$ cat src/rtl/uart_rx.sv
// uart_rx - 8N1 UART receiver with 16x oversampling.
//   The RX line passes through a 2-FF synchroniser. Each bit is sampled on
//   oversample ticks 7, 8 and 9, and the bit value is the majority of the
//   three. A start bit that reads high at mid-bit is treated as a glitch and
//   dropped. A low stop bit raises a framing error, and the receiver then
//   waits for the line to return high before it looks for another start.
// Ports:
//   i_SysClock  system clock, rising edge
//   i_ResetN    asynchronous active-low reset
//   i_RxSerial  asynchronous serial input, idle high
//   o_RxByte    last correctly framed byte (held between frames)
//   o_RxValid   one-cycle pulse when o_RxByte updates
//   o_FrameErr  one-cycle pulse on a bad stop bit
//   o_RxBusy    high whenever the receiver is not idle
module uart_rx #(
   parameter int SYS_CLOCK     = 50000000,
   parameter int UART_BAUDRATE = 115200
) (
   input  logic       i_SysClock,
   input  logic       i_ResetN,
   input  logic       i_RxSerial,
   output logic [7:0] o_RxByte,
   output logic       o_RxValid,
   output logic       o_FrameErr,
   output logic       o_RxBusy
);
   // Clocks per oversample tick, rounded to nearest.
   localparam int OS_DIV = int'(((longint'(SYS_CLOCK) * 10 / (longint'(UART_BAUDRATE) * 16)) + 5) / 10);
   localparam int PW     = (OS_DIV > 1) ? $clog2(OS_DIV) : 1;
   localparam logic [PW-1:0] PRESC_MAX = PW'(OS_DIV - 1);

   typedef enum logic [2:0] {S_IDLE, S_START, S_DATA, S_STOP, S_BREAK} state_t;

   state_t        state, state_nxt;
   logic          rx_meta, rx_s;
   logic [PW-1:0] presc;
   logic [3:0]    tick_cnt;
   logic          tick, at_t9, at_t15;
   logic          smp7, smp8, maj;
   logic [7:0]    shift_reg;
   logic [2:0]    bit_idx;
   logic          shift_en, valid_nxt, ferr_nxt;

   // Synchroniser resets to the idle level so reset release never looks like a start.
   always_ff @(posedge i_SysClock or negedge i_ResetN) begin
      if (!i_ResetN) begin
         rx_meta <= 1'b1;
         rx_s    <= 1'b1;
      end else begin
         rx_meta <= i_RxSerial;
         rx_s    <= rx_meta;
      end
   end

   // The prescaler only runs inside a frame, so its phase is set by the start edge.
   assign tick   = (state != S_IDLE) && (state != S_BREAK) && (presc == PRESC_MAX);
   assign at_t9  = tick && (tick_cnt == 4'd9);
   assign at_t15 = tick && (tick_cnt == 4'd15);
   // Tick-9 sample is the live rx_s; ticks 7 and 8 come from the capture regs.
   assign maj    = (smp7 & smp8) | (smp7 & rx_s) | (smp8 & rx_s);

   always_ff @(posedge i_SysClock or negedge i_ResetN) begin
      if (!i_ResetN) begin
         presc     <= '0;
         tick_cnt  <= '0;
         smp7      <= 1'b1;
         smp8      <= 1'b1;
         shift_reg <= '0;
         bit_idx   <= '0;
      end else begin
         if (state == S_IDLE || state == S_BREAK) begin
            presc    <= '0;
            tick_cnt <= '0;
         end else if (tick) begin
            presc    <= '0;
            tick_cnt <= tick_cnt + 4'd1;
         end else begin
            presc    <= presc + 1'b1;
         end
         if (tick && tick_cnt == 4'd7) smp7 <= rx_s;
         if (tick && tick_cnt == 4'd8) smp8 <= rx_s;
         // LSB arrives first, so shift right and insert at the top.
         if (shift_en) shift_reg <= {maj, shift_reg[7:1]};
         if (state == S_START)
            bit_idx <= '0;
         else if (state == S_DATA && at_t15)
            bit_idx <= bit_idx + 3'd1;
      end
   end

   always_ff @(posedge i_SysClock or negedge i_ResetN) begin
      if (!i_ResetN) state <= S_IDLE;
      else           state <= state_nxt;
   end

   always_comb begin
      state_nxt = state;
      shift_en  = 1'b0;
      valid_nxt = 1'b0;
      ferr_nxt  = 1'b0;
      case (state)
         S_IDLE:  if (!rx_s) state_nxt = S_START;
         S_START: begin
            if (at_t9 && maj) state_nxt = S_IDLE;   // false start
            else if (at_t15)  state_nxt = S_DATA;
         end
         S_DATA: begin
            if (at_t9) shift_en = 1'b1;
            if (at_t15 && bit_idx == 3'd7) state_nxt = S_STOP;
         end
         // Leave at mid-stop-bit to keep half a bit of slack for the next start.
         S_STOP: begin
            if (at_t9) begin
               if (maj) begin
                  valid_nxt = 1'b1;
                  state_nxt = S_IDLE;
               end else begin
                  ferr_nxt  = 1'b1;
                  state_nxt = S_BREAK;
               end
            end
         end
         // A held-low line must go high before another start is accepted.
         S_BREAK: if (rx_s) state_nxt = S_IDLE;
         default: state_nxt = S_IDLE;
      endcase
   end

   always_ff @(posedge i_SysClock or negedge i_ResetN) begin
      if (!i_ResetN) begin
         o_RxByte   <= '0;
         o_RxValid  <= 1'b0;
         o_FrameErr <= 1'b0;
      end else begin
         o_RxValid  <= valid_nxt;
         o_FrameErr <= ferr_nxt;
         if (valid_nxt) o_RxByte <= shift_reg;
      end
   end

   assign o_RxBusy = (state != S_IDLE);

endmodule

$ cat config.mk
export PLATFORM = asap7
export DESIGN_NAME = uart_rx
export DESIGN_NICKNAME = d
export VERILOG_FILES = /design/src/rtl/uart_rx.sv
export SDC_FILE = /design/constraint.sdc
export NUM_CORES = 1
export LEC_CHECK = 0
export BUFFER_PORTS_ARGS = -buffer_cell BUFx2_ASAP7_75t_R
export CELL_PAD_IN_SITES_DETAIL_PLACEMENT = 1
export CELL_PAD_IN_SITES_GLOBAL_PLACEMENT = 1
export CORE_MARGIN = 1
export CORE_UTILIZATION = 35
export CORNER = TC
export CTS_CLUSTER_DIAMETER = 20
export CTS_CLUSTER_SIZE = 10
export DETAILED_ROUTE_END_ITERATION = 7
export PLACE_DENSITY_LB_ADDON = 0.1
export SLEW_MARGIN = 20
export SYNTH_ARGS = -nofsm -noshare
export SYNTH_HDL_FRONTEND = slang
export SYNTH_SLANG_ARGS = --single-unit
$ cat constraint.sdc
# times in ps, capacitances in fF
create_clock -name i_SysClock -period 665 [get_ports i_SysClock]
set_clock_uncertainty 5 [all_clocks]
set_input_delay 133 -clock i_SysClock [delete_from_list [all_inputs] [get_ports i_SysClock]]
set_output_delay 133 -clock i_SysClock [all_outputs]
set_load 1 [all_outputs]
Yosys cells after proc, flatten, opt, wreduce, memory -nomap -nowiden. Cells that the tools add are included.

Bitwise logic cells: 5. Reduce and logical (&&, ||, !) cells: 15. Muxes and demuxes: 22. Add/sub/neg operators: 3. Equal/unequal tests: 16.

Operators with widths (number): two-way mux 3 bit (9); one-hot mux 3 bit (5 select lines) (1); equality test 4 bit, second input constant (3); two-way mux 5 bit (2); logical AND 1 bit (9); two-way mux 1 bit (8); two-way mux 4 bit (2); equality test 3 x 2 -> 1 bit, second input constant (2); equality test 3 bit, second input constant (2); != test 2 bit, second input constant (3); adder 5 x 1 -> 5 bit, second input constant (1); equality test 5 bit, second input constant (1); AND reduction 5 bit (1); adder 4 x 1 -> 4 bit, second input constant (1); equality test 4 x 3 -> 1 bit, second input constant (1); nonzero test 2 bit (2); adder 3 x 1 -> 3 bit, second input constant (1); AND 1 bit (3); equality test 3 x 1 -> 1 bit, second input constant (1); zero test 3 bit (1); != test 3 x 2 -> 1 bit, second input constant (1); != test 3 bit, second input constant (1); nonzero test 3 bit (1); != test 2 x 1 -> 1 bit, second input constant (1); other kinds (2) (3).

Logic and storage cells: 73. Flip-flop bits (word level): 37. Input bits: 3.

Logic depth before layout (Yosys ltp). Gate-level depths: netlist (run 1).

Depth after elaboration: 7. Depth in mapped cells: 8. Depth with buffers taken out: 5.

Worst setup path after synthesis (run 1). OpenSTA, ideal clock, no wires.

Kind: register -> register. From: register state[1]. To: register bit_idx[2]. Data arrival time: 273.2 ps. Period minus slack after synthesis: 296.9 ps. Cell stages (with the launch flop): 8. Required time: 641.3 ps. Path slack: 368.1 ps. Path through: DFFASRHQNx1 > BUFx6f > AND2x4 > OR5x1 > BUFx6f > OR5x1 > XOR2x2 > AND2x2.

Cells in the longest elaborated chain, start to end: 6. Elaborated cells between the ends (all ways): 10. Those cells by class: 3 x eq/ne; 1 x mux; 6 x reduce/logical.

RTL lines: start, declared (line 34) `state_t state, state_nxt;`; start signal, assigned (line 93) `else state <= state_nxt;`; != test 3 bit / nonzero test 3 bit (equally long branches) (line 56) `assign tick = (state != S_IDLE) && (state != S_BREAK) && (presc == PRESC_MAX);`; logical AND 1 bit (2 in a row) (line 56); logical AND 1 bit (line 58) `assign at_t15 = tick && (tick_cnt == 4'd15);`; logical AND 1 bit (line 86) `else if (state == S_DATA && at_t15)`; nonzero test 2 bit (no line); end signal, assigned (line 87) `bit_idx <= bit_idx + 3'd1;`; end, declared (line 41) `logic [2:0] bit_idx;`.

Several ways; a longest one is shown, not always the timed one. A chain may end at the register's enable or synchronous reset.

Final worst setup path (run 1).
From: register state[0]. To: register o_RxByte[7].

Cells in the longest elaborated chain, start to end: 6. Elaborated cells between the ends (all ways): 8. Those cells by class: 2 x eq/ne; 2 x mux; 4 x reduce/logical.

RTL lines: != test 3 bit / nonzero test 3 bit (equally long branches) (line 56); logical AND 1 bit (2 in a row) (line 56); logical AND 1 bit (line 57) `assign at_t9 = tick && (tick_cnt == 4'd9);`; two-way mux 1 bit (line 113) `if (at_t9) begin`; two-way mux 1 bit * (line 101) `case (state)`; end signal, assigned (line 137) `if (valid_nxt) o_RxByte <= shift_reg;`; end, declared (line 22) `output logic [7:0] o_RxByte,`.

Mark *: on every way between the ends. The rest lies on a longest branch, timed or not.

==> impl_metrics.env, run 1 <==
export IMPL_dp_cells=276
export IMPL_synthCells=169
export IMPL_regArea_um2=14.0
export IMPL_setup_worst_path_class="reg2reg"
export IMPL_timing_final_crit_period_ps=405
export IMPL_grt_overflow=0
export IMPL_wl_m4_um=34
export IMPL_pre_cts_slack_ps=261
export IMPL_layout_common_cells="37 x DFFASRHQNx1, 37 x TIEHIx1, 20 x INVx1, 18 x AOI21x1, 18 x BUFx2"
export IMPL_fillers=458
export IMPL_ant_nets=0
export IMPL_n_antenna_cell=0
export IMPL_finalInstanceArea_um2=31.7
export IMPL_critPathRequiredTime_ps=695
export IMPL_drt_wl_total_um=463
export IMPL_worst_slew_pin_slew_ps=177
export IMPL_p_sw_mw=0.0248
export IMPL_grt_max_degree=38
export IMPL_portBuffers=13
export IMPL_multiInputGateArea_um2=11.4
export IMPL_dp_hpwl_um=347
export IMPL_io_pins=14
export IMPL_final_max_slew_viol_count=0
export IMPL_cts_tree="done"
export IMPL_drc=0
export IMPL_fp_dieW_um=10.8
export IMPL_worstPathArrival_ps=435
export IMPL_fmax_ghz=2.47
export IMPL_setup_slack_ps=260
export IMPL_avgSynthCellArea_um2=0.161
export IMPL_first_iter_violations=37
export IMPL_final_cells=284
export IMPL_start_kind="register"
export IMPL_cts_max_level=2
export IMPL_ys_seq_elements=37
export IMPL_combPwrFrac_pct=3.7
export IMPL_initial_utilization_pct=36.0
export IMPL_pwr_share_seq_pct=44.5
export IMPL_grt_pass1_wl_um=782
export IMPL_maxSlewHeadroom_pct=44.7
export IMPL_power_frac_clock_pct=51.9
export IMPL_drv_cap=0
export IMPL_cts_made_buffers=5
export IMPL_routedLengthm2_um=195
export IMPL_grt_usage_pct=5.37
export IMPL_period_share_pct=60.9
export IMPL_drive_gt1_share_pct=26.8
export IMPL_die_area_um2=117
export IMPL_viasPerCell=5.67
export IMPL_area_delta_synth_final_pct=16.7
export IMPL_ys_seq_area_share_pct=51.6
export IMPL_first_pass_iters=3
export IMPL_tns_ps=0
export IMPL_clockRootBuffer="BUFx2"
export IMPL_rsz0062_at_grt="no"
export IMPL_clkTransAtPathRegs_ps=35
export IMPL_crit_fanout=19
export IMPL_syn_area_um2=27.2
export IMPL_power_mw=0.0880
export IMPL_placed_cell_area_um2=30.8
export IMPL_cts_setup_buffers=0
export IMPL_grt_pass1_vias=1601
export IMPL_pwr_density_cell_mw_per_mm2=2780
export IMPL_switching_share_pct=28.1
export IMPL_internal_power_mw=0.0632
export IMPL_p_leak_nw=25.0
export IMPL_ir_drop_v=0.000698
export IMPL_min_delay_path_class="reg2reg"
export IMPL_clock_path_buffers=2
export IMPL_cp_end_kind="register"
export IMPL_core_area_um2=75.6
export IMPL_rows=32
export IMPL_gp_congestion=0.571
export IMPL_vias=1610
export IMPL_die_h_um=10.8
export IMPL_clk_latency_ps=52
export IMPL_num_nets_final=222
export IMPL_wl_m3_um=221
export IMPL_yosysUniqueCellTypes=27
export IMPL_yosysWarnings=1
export IMPL_cts_resized=0
export IMPL_setup_viol=0
export IMPL_cts_hold_buf=0
export IMPL_status="finished clean"
export IMPL_wl_per_cell_um=1.63
export IMPL_clock_sinks=37
export IMPL_hold_viol_final=0
[critical path, cell delays in order (launching register included)]
cell         delay, ps
DFFASRHQNx1         95
AND2x4              36
OR5x1              103
OR4x1               96
AND2x4              38
AOI21x1             12
[Yosys cell counts]
library cell  instances  share of area, %
DFFASRHQNx1          37                52
INVx1                20               3.2
AOI21x1              18               7.7
AND2x2               12               3.9
AND3x1               12               3.9
AND2x4                9               4.8
OR3x1                 9               2.9
OR2x2                 6               1.9
XOR2x2                6               3.5
OR4x1                 5               1.9
BUFx6f                4               2.1
NAND2x1               4               1.3
NOR2x1                4               1.3
OAI21x1               4               1.7
AO21x1                3              0.97
OR5x1                 3               1.3
NOR3x1                2               1.2
OA21x2                2              0.75
AND4x1                1              0.38
AOI211x1              1              0.64
BUFx2                 1              0.27
BUFx4f                1              0.43
INVx4                 1              0.32
MAJx2                 1              0.48
OA31x2                1              0.80
OAI22x1               1              0.54
TIEHIx1               1              0.16
[power groups by stage]
| stage | Clock [mW] | Sequential, mW | Combinational (mW) |
|---|---|---|---|
| floorplan | 0 | 0.0406 | 0.00169 |
| global placement | 0 | 0.0406 | 0.00317 |
| detailed placement | 0 | 0.0406 | 0.00321 |
| CTS | 0.0467 | 0.0391 | 0.00322 |
| global route | 0.0483 | 0.0391 | 0.00356 |
| finish | 0.0457 | 0.0391 | 0.00324 |
[layer usage]
metal / vias up / GRT usage [%] / share of wire [%]
M7: - / 0 / 0
M6: 0 / 0 / 0
M5: 0 / 1.67 / 2.4
M4: 16 / 1.85 / 7.3
M3: 62 / 10.5 / 48
M2: 913 / 12.2 / 42
M1: 619 / - / -
[per-stage QoR]
step                utilization, %  hold WS (ps)
floorplan                        -          41.6
global placement              40.7          42.1
detailed placement            40.7          42.8
CTS                           42.0          41.1
global route                  42.0          41.9
finish                        42.0          40.3
[area by class of cell]
class | count | area share (%)
timing repair buffer | 13 | 2.99
tap | 64 | 5.89
clock buffer | 8 | 2.90
multi-input combinational | 104 | 35.9
tie | 37 | 5.10
sequential | 37 | 44.2
inverter | 21 | 3.03
[path summary, 6_finish.rpt]
| kind | from | end | slack [ps] | depth (start not counted) |
|---|---|---|---|---|
| max reg2reg | state[0] | o_RxByte[7] | 260 | 5 |
| min | rx_meta | rx_s | 40 | 1 |
| min reg2reg | rx_meta | rx_s | 40 | 1 |
| max in group asynchronous | i_ResetN | smp8 | 469 | 1 |
| min in group asynchronous | i_ResetN | bit_idx[1] | 97 | 1 |
| max | state[0] | o_RxByte[7] | 260 | 5 |
[logic make-up (layout without fill, tap and decap cells)]
family / count (synthesis) / in the layout / synth area share, %
simple gates: 67 / 67 / 24.7
flops: 37 / 37 / 51.6
compound gates: 30 / 30 / 13.1
buf+inv: 27 / 42 / 6.38
xor+xnor: 6 / 6 / 3.54
fa+ha+maj: 1 / 1 / 0.483
other cells: 1 / 37 / 0.161
No activity file was read; power rests on OpenSTA's default activity.
==> inputs of run 2 (changes only) <==
- ABC_AREA: default -> 1
- clock period: 665 -> 415 ps (I/O delays scaled with it)
==> run 2 against run 1 <==
Compared with the run above: maximum frequency increased by 27%; register-to-register slack got worse by 170 ps; worst hold slack got worse by 21 ps; largest power group is now sequential cells; core utilization about the same; routed wire length decreased by 6.9%; total power increased by 46%; synthesized cell count increased by 24%; via count increased by 7.2%; final area increased by 6.4%; flip-flop and latch count unchanged.
==> impl_metrics.env, run 2 <==
export IMPL_portBuffers=13
export IMPL_ant_nets=0
export IMPL_grt_max_degree=23
export IMPL_cts_resized=0
export IMPL_grt_overflow=0
export IMPL_cts_tree="done"
export IMPL_synthXorXnorAreaFrac_pct=0
export IMPL_grt_pass1_vias=1732
export IMPL_setup_worst_path_class="reg2reg"
export IMPL_synth_area_top_cells="DFFASRHQNx1 49%, NOR2x1 10%, NAND2x1 7.3%"
export IMPL_mostFrequentLayoutCell="INVx1"
export IMPL_worstReg2RegStart="state[1]"
export IMPL_m3_usage_pct=9.56
export IMPL_setup_viol=0
export IMPL_start_kind="register"
export IMPL_dp_cells=324
export IMPL_final_max_slew_viol_count=0
export IMPL_yosysWarnings=1
export IMPL_r2r_setup_slack_ps=95
export IMPL_wl_per_cell_um=1.30
export IMPL_drive_gt1_share_pct=17.3
export IMPL_drc=0
export IMPL_cts_max_level=2
export IMPL_ff2ff_path_depth=7
export IMPL_io_pins=14
export IMPL_worstPathArrival_ps=352
export IMPL_synth_most_common_cell="INVx1"
export IMPL_synth_comb_area_leader="simple AND/OR/NAND/NOR gates"
export IMPL_clockRootBuffer="BUFx2"
export IMPL_dp_hpwl_um=337
export IMPL_busiest_layer="M2"
export IMPL_rsz0062_at_grt="no"
export IMPL_maxSlewHeadroom_pct=58.9
export IMPL_ys_seq_area_share_pct=48.7
export IMPL_drt_wl_total_um=431
export IMPL_grt_pass1_wl_um=767
export IMPL_power_mw=0.129
export IMPL_synthAdderAreaFrac_pct=0
export IMPL_grt_usage_pct=4.85
export IMPL_synthCells=210
export IMPL_avgSynthCellArea_um2=0.137
export IMPL_n_antenna_cell=0
export IMPL_ys_flop_type="DFFASRHQNx1"
export IMPL_p_leak_nw=24.0
export IMPL_drv_cap=0
export IMPL_yosysUniqueCellTypes=22
export IMPL_async_flop_share_pct=100
export IMPL_die_h_um=11.1
export IMPL_wl_m3_um=208
export IMPL_r2r_end="shift_reg[2]"
export IMPL_ys_seq_elements=37
export IMPL_num_nets_final=268
export IMPL_fillers=528
export IMPL_area_delta_synth_final_pct=17.2
export IMPL_hold_viol_final=0
export IMPL_pwr_density_cell_mw_per_mm2=3810
export IMPL_period_share_pct=77.2
export IMPL_cp_end_kind="register"
export IMPL_m4_usage_pct=1.71
export IMPL_rows=33
export IMPL_fin_util_pct=42.0
export IMPL_ir_drop_v=0.00119
export IMPL_status="finished clean"
export IMPL_synth_top_area_share_pct=48.7
export IMPL_first_pass_iters=3
export IMPL_viasPerCell=5.20
export IMPL_synth_compound_area_share_pct=14.4
export IMPL_final_cells=332
export IMPL_critPathRequiredTime_ps=447
export IMPL_die_area_um2=123
export IMPL_fmax_ghz=3.12
export IMPL_routedLengthm2_um=192
export IMPL_clock_sinks=37
export IMPL_gp_congestion=0.503
export IMPL_first_iter_violations=36
export IMPL_initial_utilization_pct=35.8
export IMPL_cp_startpoint="state[1]"
export IMPL_tns_ps=0
export IMPL_wl_m4_um=22
export IMPL_use_m2_pct=11.3
export IMPL_cp_endpoint="shift_reg[2]"
export IMPL_clk_latency_ps=54
export IMPL_core_area_um2=80.4
export IMPL_multiInputGateArea_um2=12.6
export IMPL_synth_largest_area_cell="DFFASRHQNx1"
export IMPL_regArea_um2=14.0
export IMPL_vias=1726
export IMPL_syn_area_um2=28.8
export IMPL_cts_hold_buf=0
export IMPL_layout_common_cells="41 x INVx1, 37 x DFFASRHQNx1, 37 x TIEHIx1, 33 x NOR2x1, 24 x NAND2x1"
export IMPL_cts_setup_buffers=0
export IMPL_yosys_area_share_simple_pct=29.2
export IMPL_timing_final_crit_period_ps=320
export IMPL_crit_fanout=16
export IMPL_clock_path_buffers=2
export IMPL_fp_dieW_um=11.1
export IMPL_cts_made_buffers=5
export IMPL_clkTransAtPathRegs_ps=35
export IMPL_min_delay_path_class="in2reg"
export IMPL_yosys_top_cells_count="41 x INVx1, 37 x DFFASRHQNx1, 33 x NOR2x1, 24 x NAND2x1, 19 x AO21x1"
export IMPL_worst_slew_pin_slew_ps=132
## run 2: changes by cell type in the layout (fill, tap and decap cells not counted), sizes merged, moves of 4 or more
cell | previous run | this run
OR3 | 9 | 2
AND2 | 21 | 6
OR2 | 6 | 0
AOI21 | 18 | 6
NAND2 | 4 | 29
NOR2 | 4 | 35
AND3 | 12 | 8
OA21 | 2 | 9
XOR2 | 6 | 0
AO21 | 3 | 20
INV | 21 | 44
## run 2: per-stage QoR
step	setup WS (ps)	instance area (um^2)	hold slack [ps]
after global placement	103	33.0	41.9
after CTS	92.4	33.7	17.6
after global routing	76.4	33.7	13.6
after detailed placement	97.9	33.0	42.5
final	94.6	33.7	19.2
after floorplan	120	30.4	41.6
## run 2: cells by family (layout without fill, tap and decap cells)
family                 Yosys count  after routing
flip-flops                      37             37
buffers and inverters           44             64
AO/OA/AOI/OAI                   41             41
AND/OR/NAND/NOR                 87             87
other                            1             37
## run 2: worst max-delay path: stages, from the launching register on
cell and delay (ps):
DFFASRHQNx1 90, NAND2x2 20, NAND2x2 25, NOR2x2 28, NAND2x2 23, NOR2x1 58, NAND2x1 27, OA21x2 25
## run 2: area by class of cell
class | count | share of cell area [%]
inverter | 42 | 5.53
multi-input combinational | 128 | 37.2
sequential | 37 | 41.6
timing repair buffer | 14 | 3.07
clock buffer | 6 | 1.69
tie | 37 | 4.80
clock inverter | 2 | 0.432
tap | 66 | 5.70
## run 2: worst min path at each step
stage / start / endpoint / cells past startpoint
after floorplan: rx_meta / rx_s / 1
final: i_RxSerial / rx_meta / 1
after detailed placement: rx_meta / rx_s / 1
after global routing: i_RxSerial / rx_meta / 1
after CTS: i_RxSerial / rx_meta / 1
after global placement: rx_meta / rx_s / 1
## run 2: power by group
| part | switching [mW] | internal (mW) |
|---|---|---|
| clock | 0.0361 | 0.0243 |
| sequential | 0.000152 | 0.0624 |
| combinational | 0.00481 | 0.000742 |
## run 2: layer usage
metal	part of all wire, %	vias up
M1	-	720
M2	45	949
M3	48	46
M4	5.1	11
M5	1.6	0
M6	0	0
M7	0	-
